<file path="src/rtl/sprite_blitter_if.sv">
// Sprite blitter bus: draw request, sprite ROM port
// and framebuffer write port.
interface sprite_blitter_if #(
  parameter int SPR_W_LOG2 = 5,
  parameter int SPR_H_LOG2 = 6,
  parameter int COLOUR_W   = 3
);
  logic                           start;
  logic [8:0]                     x_in;
  logic [7:0]                     y_in;
  logic                           mirror;
  logic                           erase;
  logic [COLOUR_W-1:0]            bg_colour;
  logic [SPR_W_LOG2+SPR_H_LOG2-1:0] rom_addr;
  logic [COLOUR_W-1:0]            rom_data;
  logic [8:0]                     x_out;
  logic [7:0]                     y_out;
  logic [COLOUR_W-1:0]            colour_out;
  logic                           writeEn;
  logic                           busy;
  logic                           done;

  modport slave (
    input  start, x_in, y_in, mirror,
    input  erase, bg_colour, rom_data,
    output rom_addr, x_out, y_out,
    output colour_out, writeEn, busy, done
  );

  modport master (
    output start, x_in, y_in, mirror,
    output erase, bg_colour, rom_data,
    input  rom_addr, x_out, y_out,
    input  colour_out, writeEn, busy, done
  );
endinterface

</file>
<file path="src/rtl/sprite_blitter.sv">
// Sprite blitter: walks a sprite ROM and emits one
// framebuffer write per cycle with key/clip/mirror/erase.
module sprite_blitter #(
  parameter int SPR_W_LOG2 = 5,
  parameter int SPR_H_LOG2 = 6,
  parameter int SCREEN_W   = 320,
  parameter int SCREEN_H   = 240,
  parameter int COLOUR_W   = 3,
  parameter int KEY_COLOUR = 0
) (
  input logic clk,
  input logic reset,
  sprite_blitter_if.slave bus
);
  localparam int AW = SPR_W_LOG2 + SPR_H_LOG2;

  typedef enum logic [1:0] {
    S_IDLE,
    S_RUN,
    S_DRAIN,
    S_DONE
  } state_t;

  state_t              r_state;
  logic [AW-1:0]       r_cnt;
  logic                r_drain;
  logic [8:0]          r_x0;
  logic [7:0]          r_y0;
  logic                r_mirror;
  logic                r_erase;
  logic [COLOUR_W-1:0] r_bg;
  logic                r_busy;
  logic                r_done;

  logic                r_s1_v;
  logic [9:0]          r_s1_x;
  logic [8:0]          r_s1_y;
  logic [8:0]          r_x_out;
  logic [7:0]          r_y_out;
  logic [COLOUR_W-1:0] r_colour;
  logic                r_we;

  logic [SPR_W_LOG2-1:0] w_col;
  logic [SPR_H_LOG2-1:0] w_row;
  logic [SPR_W_LOG2-1:0] w_col_src;
  logic [9:0]            w_x_sum;
  logic [8:0]            w_y_sum;
  logic                  w_opaque;
  logic                  w_onscreen;

  assign w_col     = r_cnt[SPR_W_LOG2-1:0];
  assign w_row     = r_cnt[AW-1:SPR_W_LOG2];
  assign w_col_src = r_mirror ? ~w_col : w_col;
  assign w_x_sum   = {1'b0, r_x0} + 10'(w_col);
  assign w_y_sum   = {1'b0, r_y0} + 9'(w_row);

  assign w_opaque   = bus.rom_data
                   != COLOUR_W'(KEY_COLOUR);
  assign w_onscreen = (r_s1_x < 10'(SCREEN_W))
                   && (r_s1_y < 9'(SCREEN_H));

  assign bus.rom_addr = (r_state == S_RUN)
                      ? {w_row, w_col_src} : '0;

  assign bus.x_out      = r_x_out;
  assign bus.y_out      = r_y_out;
  assign bus.colour_out = r_colour;
  assign bus.writeEn    = r_we;
  assign bus.busy       = r_busy;
  assign bus.done       = r_done;

  // Control FSM: latch request, count pixels, drain, pulse done.
  always_ff @(posedge clk) begin
    if (reset) begin
      r_state  <= S_IDLE;
      r_cnt    <= '0;
      r_drain  <= 1'b0;
      r_x0     <= '0;
      r_y0     <= '0;
      r_mirror <= 1'b0;
      r_erase  <= 1'b0;
      r_bg     <= '0;
      r_busy   <= 1'b0;
      r_done   <= 1'b0;
    end else begin
      unique case (r_state)
        S_IDLE: begin
          if (bus.start) begin
            r_state  <= S_RUN;
            r_cnt    <= '0;
            r_x0     <= bus.x_in;
            r_y0     <= bus.y_in;
            r_mirror <= bus.mirror;
            r_erase  <= bus.erase;
            r_bg     <= bus.bg_colour;
            r_busy   <= 1'b1;
          end
        end
        S_RUN: begin
          r_cnt <= r_cnt + 1'b1;
          if (r_cnt == '1) begin
            r_state <= S_DRAIN;
            r_drain <= 1'b0;
          end
        end
        S_DRAIN: begin
          r_drain <= 1'b1;
          if (r_drain) begin
            r_state <= S_DONE;
            r_done  <= 1'b1;
          end
        end
        S_DONE: begin
          r_state <= S_IDLE;
          r_done  <= 1'b0;
          r_busy  <= 1'b0;
        end
      endcase
    end
  end

  // Two-stage write pipeline aligned with the ROM latency.
  always_ff @(posedge clk) begin
    if (reset) begin
      r_s1_v   <= 1'b0;
      r_s1_x   <= '0;
      r_s1_y   <= '0;
      r_x_out  <= '0;
      r_y_out  <= '0;
      r_colour <= '0;
      r_we     <= 1'b0;
    end else begin
      r_s1_v   <= (r_state == S_RUN);
      r_s1_x   <= w_x_sum;
      r_s1_y   <= w_y_sum;
      r_x_out  <= r_s1_x[8:0];
      r_y_out  <= r_s1_y[7:0];
      r_colour <= r_erase ? r_bg : bus.rom_data;
      r_we     <= r_s1_v && w_opaque && w_onscreen;
    end
  end
endmodule

</file>
<file path="src/flat_wrapper.sv">
// flat-port wrapper written by rule: the top's interface ports become plain ports
module sprite_blitter_flat 
#(
  parameter int SPR_W_LOG2 = 5,
  parameter int SPR_H_LOG2 = 6,
  parameter int SCREEN_W   = 320,
  parameter int SCREEN_H   = 240,
  parameter int COLOUR_W   = 3,
  parameter int KEY_COLOUR = 0
)
  (clk, reset, bus_start, bus_x_in, bus_y_in, bus_mirror, bus_erase, bus_bg_colour, bus_rom_data, bus_rom_addr, bus_x_out, bus_y_out, bus_colour_out, bus_writeEn, bus_busy, bus_done);
  sprite_blitter_if #(.SPR_W_LOG2(SPR_W_LOG2), .SPR_H_LOG2(SPR_H_LOG2), .COLOUR_W(COLOUR_W)) bus_i ();
  input logic clk;
  input logic reset;
  input wire logic [$bits(bus_i.start)-1:0] bus_start;
  input wire logic [$bits(bus_i.x_in)-1:0] bus_x_in;
  input wire logic [$bits(bus_i.y_in)-1:0] bus_y_in;
  input wire logic [$bits(bus_i.mirror)-1:0] bus_mirror;
  input wire logic [$bits(bus_i.erase)-1:0] bus_erase;
  input wire logic [$bits(bus_i.bg_colour)-1:0] bus_bg_colour;
  input wire logic [$bits(bus_i.rom_data)-1:0] bus_rom_data;
  output wire logic [$bits(bus_i.rom_addr)-1:0] bus_rom_addr;
  output wire logic [$bits(bus_i.x_out)-1:0] bus_x_out;
  output wire logic [$bits(bus_i.y_out)-1:0] bus_y_out;
  output wire logic [$bits(bus_i.colour_out)-1:0] bus_colour_out;
  output wire logic [$bits(bus_i.writeEn)-1:0] bus_writeEn;
  output wire logic [$bits(bus_i.busy)-1:0] bus_busy;
  output wire logic [$bits(bus_i.done)-1:0] bus_done;
  assign bus_i.start = bus_start;
  assign bus_i.x_in = bus_x_in;
  assign bus_i.y_in = bus_y_in;
  assign bus_i.mirror = bus_mirror;
  assign bus_i.erase = bus_erase;
  assign bus_i.bg_colour = bus_bg_colour;
  assign bus_i.rom_data = bus_rom_data;
  assign bus_rom_addr = bus_i.rom_addr;
  assign bus_x_out = bus_i.x_out;
  assign bus_y_out = bus_i.y_out;
  assign bus_colour_out = bus_i.colour_out;
  assign bus_writeEn = bus_i.writeEn;
  assign bus_busy = bus_i.busy;
  assign bus_done = bus_i.done;
  sprite_blitter #(.SPR_W_LOG2(SPR_W_LOG2), .SPR_H_LOG2(SPR_H_LOG2), .SCREEN_W(SCREEN_W), .SCREEN_H(SCREEN_H), .COLOUR_W(COLOUR_W), .KEY_COLOUR(KEY_COLOUR)) u_core (.clk(clk), .reset(reset), .bus(bus_i));
endmodule
</file>
<file path="config.mk">
export PLATFORM = ihp-sg13g2
export DESIGN_NAME = sprite_blitter_flat
export DESIGN_NICKNAME = d
export VERILOG_FILES = /design/src/rtl/sprite_blitter_if.sv /design/src/rtl/sprite_blitter.sv /design/src/flat_wrapper.sv
export SDC_FILE = /design/constraint.sdc
export NUM_CORES = 1
export LEC_CHECK = 0
export ABC_AREA = 1
export BUFFER_PORTS_ARGS = -buffer_cell sg13g2_buf_1
export CAP_MARGIN = 5
export CORE_MARGIN = 24
export CORE_UTILIZATION = 50
export CTS_CLUSTER_DIAMETER = 150
export DETAILED_ROUTE_END_ITERATION = 8
export PLACE_DENSITY = 0.78
export REMOVE_ABC_BUFFERS = 1
export SLEW_MARGIN = 20
export SYNTH_ARGS = -nofsm -noshare
export SYNTH_HDL_FRONTEND = slang
export SYNTH_SLANG_ARGS = --single-unit
export TNS_END_PERCENT = 10
</file>
<file path="constraint.sdc">
create_clock -name clk -period 1.1 [get_ports clk]
set_input_delay 0.055 -clock clk [delete_from_list [all_inputs] [get_ports clk]]
set_output_delay 0.055 -clock clk [all_outputs]
set_load 0.05 [all_outputs]
</file>
# After elaboration in Yosys (flattened, before gate mapping)
# Index checks and enable logic that the tools add are counted.
op_classes:
  muxes: 15
  reduce_logical: 15
  n_bitwise: 1
  n_lt_le_gt_ge: 2
  addsub: 3
  n_eq_ne: 7
ops:
  columns: ["cell", "count"]
  rows:
  - ["$mux 11", 2]
  - ["$pmux 11 s2", 1]
  - ["$add 11x1->11 const B", 1]
  - ["$eq 11x11->1 const B", 1]
  - ["$add 9x5->10", 1]
  - ["$lt 10x9->1 const B", 1]
  - ["$reduce_and 2->1", 5]
  - ["$add 8x6->9", 1]
  - ["$lt 9x8->1 const B", 1]
  - ["$pmux 2 s4", 1]
  - ["$reduce_bool 2->1", 4]
  - ["$mux 2", 3]
  - ["$pmux 1 s2", 3]
  - ["$mux 5", 1]
  - ["$not 5->5", 1]
  - ["$eq 2x2->1 const B", 2]
  - ["$ne 2x2->1 const B", 2]
  - ["$logic_and 1x1->1", 3]
  - ["$mux 1", 3]
  - ["$mux 3", 1]
  - ["$reduce_and 3->1", 1]
  - ["$reduce_bool 3->1", 1]
  - ["$eq 2x1->1 const B", 1]
  - ["$logic_not 2->1", 1]
  - ["$ne 2x1->1 const B", 1]
word_totals:
  elab_cells: 60
  out_inout_bits: 34
  reg_bits: 79

# Depth between registers and ports, before layout
# Gate-level depths: netlist of run 1.
logic_depth:
  word_depth: 3
  ltp_mapped: 13
  depth_no_buf: 13

# Least setup slack after synthesis of run 1
# Ideal clock, no wire load.
synth_path:
  path_type: "register to register"
  start: "register u_core.r_cnt[0]"
  end: "register u_core.r_s1_x[8]"
  stages_incl_launch_ff: 13
  period_less_slack_ns: 1.134
  arrival_ns: 1.014
  n_path_buf: 0
  path_slack_ns: -0.034
  cell_sequence: "dfrbpq_1 nand2_2 o21ai_1 nand2_2 nand2_2 nand2_2 nand2_2 nand2_2 nand2_2 nand4_1 nand2_1 nand2_1 nor2_1"
synth_via:
  elab_chain_cells: 1
synth_lines:
  columns: ["element", "line", "rtl"]
  rows:
  - ["start, declared", "sprite_blitter.sv:25", "logic [AW-1:0] r_cnt;"]
  - ["start signal, assigned", "sprite_blitter.sv:100", "r_cnt <= r_cnt + 1'b1;"]
  - ["$add 9x5->10", "sprite_blitter.sv:54", "assign w_x_sum = {1'b0, r_x0} + 10'(w_col);"]
  - ["end signal, assigned", "sprite_blitter.sv:134", "r_s1_x <= w_x_sum;"]
  - ["end, declared", "sprite_blitter.sv:36", "logic [9:0] r_s1_x;"]
# Every way passes these cells.
# A chain may end at the register's enable or synchronous reset.

# Worst setup path after layout of run 1
layout_path:
  start: "register u_core.r_cnt[0]"
  end: "register u_core.r_s1_x[7]"
# Same word-level chain as after synthesis.

==> results of run 1 <==
==> routing by layer <==
layer	wire length, um	global-route usage [%]
Metal5	23	0
Metal4	836	0.122
Metal3	4980	9.51
Metal2	7410	20.2
==> Yosys cell counts, drive strengths merged (2+ instances only) <==
cell	n	area, um^2
o21ai	48	435
nand2	42	341
nand4	2	21.8
xor2	7	102
nand3	5	45.4
dfrbpq	79	3870
nor2	28	214
nor3	19	172
nand2b	2	18.1
a21oi	44	405
inv	39	212
nor2b	30	272
buf	13	105
==> through the flow <==
stage | std cells | TNS, ns | hold slack (ns)
final | 615 | -2.38 | 0.259
after global routing | 615 | -4.65 | 0.272
after CTS | 619 | -0.801 | 0.259
after detailed placement | 549 | -1.87 | 0.249
after global placement | 549 | -0.112 | 0.247
after floorplan | 426 | -16.67 | 0.108
==> logic make-up (layout without fill, tap and decap cells) <==
logic type	after synthesis	in the layout	synth area share, %
AO/OA/AOI/OAI	93	93	13.7
AND/OR/NAND/NOR	129	129	17.5
buffers and inverters	52	228	5.08
flip-flops	79	79	62.0
other	1	79	0.116
XOR/XNOR	7	7	1.63
==> cell usage in the layout (no fill, tap or decap) <==
| cell | Yosys | layout |
|---|---|---|
| nand2_1 | 32 | 22 |
| buf_1 | 10 | 113 |
| a221oi_1 | 1 | 1 |
| buf_8 | 0 | 27 |
| nor2_2 | 3 | 14 |
| nand4_1 | 2 | 2 |
| dlygate4sd3_1 | 0 | 27 |
| nor2_1 | 25 | 14 |
| nor3_2 | 0 | 7 |
| nand2b_1 | 2 | 2 |
| inv_1 | 39 | 36 |
| nor3_1 | 19 | 12 |
| nor2b_2 | 0 | 3 |
| o21ai_1 | 48 | 48 |
| dfrbpq_2 | 0 | 11 |
| nand3_1 | 5 | 5 |
| inv_2 | 0 | 3 |
| a21oi_2 | 1 | 7 |
| xor2_1 | 7 | 7 |
| a21oi_1 | 43 | 37 |
| buf_2 | 2 | 14 |
| nand2_2 | 10 | 20 |
| tiehi | 1 | 79 |
| dfrbpq_1 | 79 | 68 |
| buf_4 | 1 | 7 |
| inv_4 | 0 | 1 |
| nor2b_1 | 30 | 27 |
| or2_1 | 1 | 1 |
==> path summary, 6_finish.rpt <==
| path | slack [ns] | from | to |
|---|---|---|---|
| setup / recovery | -0.30 | u_core.r_cnt[0] | u_core.r_s1_x[7] |
| hold / removal | 0.26 | u_core.r_s1_y[2] | u_core.bus.y_out[2] |
| setup reg to reg | -0.30 | u_core.r_cnt[0] | u_core.r_s1_x[7] |
| hold reg to reg | 0.26 | u_core.r_s1_y[2] | u_core.bus.y_out[2] |
==> layout make-up <==
class	instances	share of cell area [%]
Tie cell	79	6.34
Timing Repair Buffer	171	19.2
Sequential cell	79	43.0
Inverter	39	2.47
Multi-Input combinational cell	229	24.6
Clock buffer	17	4.34
Clock inverter	1	0.0602
==> registers in the layout, summed over array words and instances, names as in the netlist <==
register               flops
u_core.bus.y_out           8
u_core.r_cnt              11
u_core.bus.colour_out      3
u_core.r_y0                8
u_core.r_state             2
u_core.bus.writeEn         1
u_core.r_erase             1
u_core.bus.x_out           9
u_core.r_drain             1
u_core.bus.done            1
u_core.r_s1_v              1
u_core.r_mirror            1
u_core.r_s1_y              9
u_core.r_s1_x             10
u_core.bus.busy            1
u_core.r_bg                3
u_core.r_x0                9
==> repair_timing <==
action                     in CTS  in global routing
hold endpoints to repair       28                  0
setup endpoints to repair      52                 56
pin swaps                      12                  8
hold buffers                   27                  0
gates resized for setup        61                 26
setup buffers                  26                  3
==> report_power, final <==
group          switching [uW]  internal (uW)
sequential                112           4310
clock                     708           1100
combinational             645            407
==> impl_metrics.json, run 1 <==
{
  "drive_above_1_share_pct": 18.5,
  "slew_viol_final": 0,
  "p_per_area_nw_per_um2": 805,
  "hpwl_um": 8990,
  "cp.arrival_ns": 1.61,
  "design_area_um2": 9040,
  "placed_area_um2": 7700,
  "rows": 28,
  "crit_buf_inv": 1,
  "chipHeight_um": 160,
  "power.total_uw": 7280,
  "track_usage_pct": 7.13,
  "max_freq_ghz": 0.715,
  "leakagePower_uw": 0.245,
  "synth.ff_latch_count": 79,
  "grt_pass1_wl_um": 20700,
  "taps": 0,
  "overflow": 0,
  "vias": 3168,
  "min_path_cells": 1,
  "grt_max_degree": 17,
  "ys_seq_area_share_pct": 62.0,
  "io_buffers": 61,
  "syn-instance-count": 361,
  "critPathKind": "register to register",
  "ys_types": 21,
  "routed_wl_um": 13300,
  "dieWidth_um": 160,
  "multi_input_comb_area_um2": 2220,
  "grt_pass1_vias": 3184,
  "drv_fanout": 1,
  "worstPathMaxFanout": 3,
  "peakVddDrop_mv": 8.95,
  "syn-cell-area_um2": 6250,
  "regArea_um2": 3890,
  "status": "finished, violations left",
  "dp_slack_ns": -0.125,
  "cts_tree": "done",
  "fp.dieArea_um2": 25500,
  "r2r_cells": 11,
  "fin_worst_skew_ns": 0.00678,
  "cts-htree-levels": 4,
  "crit_slowest_cell": "o21ai_1",
  "utilization_pct": 76.7,
  "final.fill_count": 465,
  "diodes": 0,
  "boundaryPins": 62,
  "clock_tree.buffer_depth": 2,
  "initial_utilization_pct": 53.0,
  "synth_ff_type": "dfrbpq_1",
  "cp.required_ns": 1.31,
  "gp_congestion": 0.497,
  "crit_top_cell": "nand2_2",
  "design.core.area_um2": 11800,
  "cpLargestDelayFamily": "simple AND/OR/NAND/NOR gates",
  "relSlewSlack_pct": 90.5,
  "dr.pass1.iters": 4,
  "syn_to_final_growth_pct": 44.7,
  "antenna_found_initial": 0,
  "violations": "fanout limit, setup timing",
  "path_depth": 11,
  "routed_via_density": 5.15,
  "slowest_delay_ns": 0.21,
  "yosysWarnings": 1,
  "clk_pin_slew_ns": 0.04,
  "setup-violations-final": 18,
  "nNetsFinal": 644,
  "startpoint_type": "register",
  "avgSynthCellArea_um2": 17.3,
  "fin_crit_ns": 1.40,
  "root_buffer": "buf_4",
  "fin_crit_sh_pct": 127,
  "cts_made_buffers": 17,
  "drt_iter0_drc": 237,
  "cap_viol_max_count": 0,
  "setup_ws_ns": -0.299,
  "wl_per_cell_um": 21.6,
  "ant_nets": 0,
  "hold_class": "register to register",
  "hold_viol": 0,
  "cts_num_sinks": 79,
  "tightestPinTransition_ns": 0.238,
  "rsz0062_at_grt": "yes",
  "clkLatencyLatePin_ns": 0.33,
  "cp_cell_sequence": "nand2_2 > o21ai_1 > nand2_2 > nand2_2 > nand2_2 > nand2_2 > nand2_2 > nand2_2 > nand4_1 > buf_2 > nor2b_2",
  "drc": 0,
  "endpoint_kind": "register"
}
No activity file was read; power rests on OpenSTA's default activity.
==> inputs of run 2 (changes only) <==
Settings changed: PLACE_DENSITY 0.78 to 0.77.
==> run 2 against run 1 <==
  * The run still ends with fanout limit, setup timing unresolved
  * Wire length fell by 4.0%
  * Non-clock buffer count rose by 10
  * Register-to-register slack improved by 0.02 ns
  * Total power barely moved
  * Maximum frequency rose by 1.8%
  * Count of clock-buffer cells in the layout did not move
  * Die area did not move
  * Via count rose by 1.0%
  * Combinational power barely moved
  * Cell count rose by 1.6%
  * Critical path type unchanged
  * Highest routed layer unchanged
==> impl_metrics.json, run 2 (synthesized netlist as in run 1, its figures left out) <==
{
  "status": "finished, violations left",
  "violations": "fanout limit, setup timing",
  "wl_metal3_um": 4920,
  "setup-violations-final": 23,
  "cts_tree": "done",
  "fin_crit_ns": 1.37,
  "syn_to_final_growth_pct": 46.1,
  "nNetsFinal": 654,
  "root_buffer": "buf_4",
  "drt_iter0_drc": 169,
  "reg2reg_from": "u_core.r_cnt[0]",
  "routed-wl-metal4_um": 821,
  "hold_viol": 0,
  "io_buffers": 61,
  "clock_tree.buffer_depth": 2,
  "grt_max_degree": 17,
  "peakVddDrop_mv": 7.34,
  "clkLatencyLatePin_ns": 0.34,
  "top_regs": "u_core.r_cnt: 11 flops, u_core.r_s1_x: 10 flops",
  "setup_ws_ns": -0.275,
  "cp.required_ns": 1.30,
  "rsz0062_at_grt": "yes",
  "min_from": "u_core.r_s1_y[2]",
  "diodes": 0,
  "multi_input_comb_area_um2": 2180,
  "dr.pass1.iters": 4,
  "antenna_found_initial": 0,
  "cts_num_sinks": 79,
  "fp.dieArea_um2": 25500,
  "grt_pass1_wl_um": 20100,
  "tightestPinTransition_ns": 0.240,
  "slew_viol_final": 0,
  "routed_via_density": 5.12,
  "routed_wl_um": 12700,
  "rows": 28,
  "leakagePower_uw": 0.243,
  "design_area_um2": 9120,
  "placed_area_um2": 7720,
  "track_usage_pct": 6.99,
  "largest_register_ffs": 11,
  "cts_made_buffers": 17,
  "startpoint_type": "register",
  "clk_pin_slew_ns": 0.03,
  "hold_class": "register to register",
  "p_per_area_nw_per_um2": 797,
  "regArea_um2": 3890,
  "setup_tns_ns": -2.80,
  "worstPathMaxFanout": 2,
  "drive_above_1_share_pct": 16.2,
  "design.core.area_um2": 11800,
  "final.fill_count": 452,
  "fin_worst_skew_ns": 0.00536,
  "relSlewSlack_pct": 90.4,
  "wl_per_cell_um": 20.4,
  "overflow": 0,
  "initial_utilization_pct": 53.0,
  "cap_viol_max_count": 0,
  "gp_congestion": 0.497,
  "drc": 0,
  "grt_pass1_vias": 3160,
  "max_flop_register": "u_core.r_cnt",
  "fin_crit_sh_pct": 125,
  "crit_path_start": "u_core.r_cnt[0]",
  "final_common_cell": "buf_1",
  "cts-htree-levels": 4,
  "dieWidth_um": 160,
  "cp.arrival_ns": 1.58,
  "final_cell_mix": "buf_1 (127), tiehi (79), dfrbpq_1 (68)",
  "chipHeight_um": 160,
  "metal2_length_um": 6970,
  "endpoint_kind": "register",
  "drv_fanout": 1,
  "max_freq_ghz": 0.727,
  "hpwl_um": 8640,
  "critPathKind": "register to register",
  "whs_ns": 0.257,
  "boundaryPins": 62,
  "vias": 3201,
  "ant_nets": 0,
  "taps": 0
}
==> run 2: repair_timing <==
action,4_1_cts,5_1_grt
setup endpoints to repair,27,53
setup buffers,35,8
hold buffers,27,0
pin swaps,6,6
resized for setup,52,22
endpoints found under the hold margin,29,0
==> run 2: per-stage QoR <==
stage | worst slack [ns] | total power, uW | utilization, % | std cells
detailed placement | -0.127 | 5280 | 65.5 | 547
global placement | -0.0350 | 5250 | 65.5 | 547
global route | -0.373 | 7560 | 77.4 | 625
CTS | -0.0700 | 7240 | 76.6 | 627
finish | -0.275 | 7270 | 77.4 | 625
floorplan | -0.595 | 4950 | - | 426
==> run 2: worst max-delay path, stage by stage (launching register included) <==
cell	delay [ns]
dfrbpq_2	0.20
nand2_2	0.07
o21ai_1	0.15
buf_1	0.11
nand2_2	0.06
nand2_2	0.05
nand2_2	0.06
nand2_2	0.05
nand2_2	0.06
nand2_2	0.05
buf_1	0.09
nand2_1	0.08
inv_1	0.08
nor2_1	0.05
nor3_2	0.07
==> run 2: layout make-up <==
class | count | area share, %
clock buffer | 17 | 4.30
timing repair buffer | 181 | 20.4
inverter | 39 | 2.47
multi-input combinational | 229 | 23.9
tie | 79 | 6.28
sequential | 79 | 42.6
clock inverter | 1 | 0.0597
==> run 2: per-layer routing <==
metal,part of all wire (%),up-vias,GRT usage [%]
Metal5,0.047,-,0
Metal4,6.5,2,0.262
Metal3,39,126,9.97
Metal2,55,1379,18.8
Metal1,-,1694,-
==> run 2: power by group <==
| part | internal (uW) | switching [uW] |
|---|---|---|
| logic | 431 | 628 |
| clock network | 1100 | 694 |
| registers | 4310 | 113 |
| total | 5840 | 1440 |
==> run 2: final timing paths <==
check	endpoint	slack (ns)	cells past startpoint
min reg2reg	u_core.bus.y_out[2]	0.26	1
max reg2reg	u_core.r_s1_x[6]	-0.27	14
min	u_core.bus.y_out[2]	0.26	1
max	u_core.r_s1_x[6]	-0.27	14
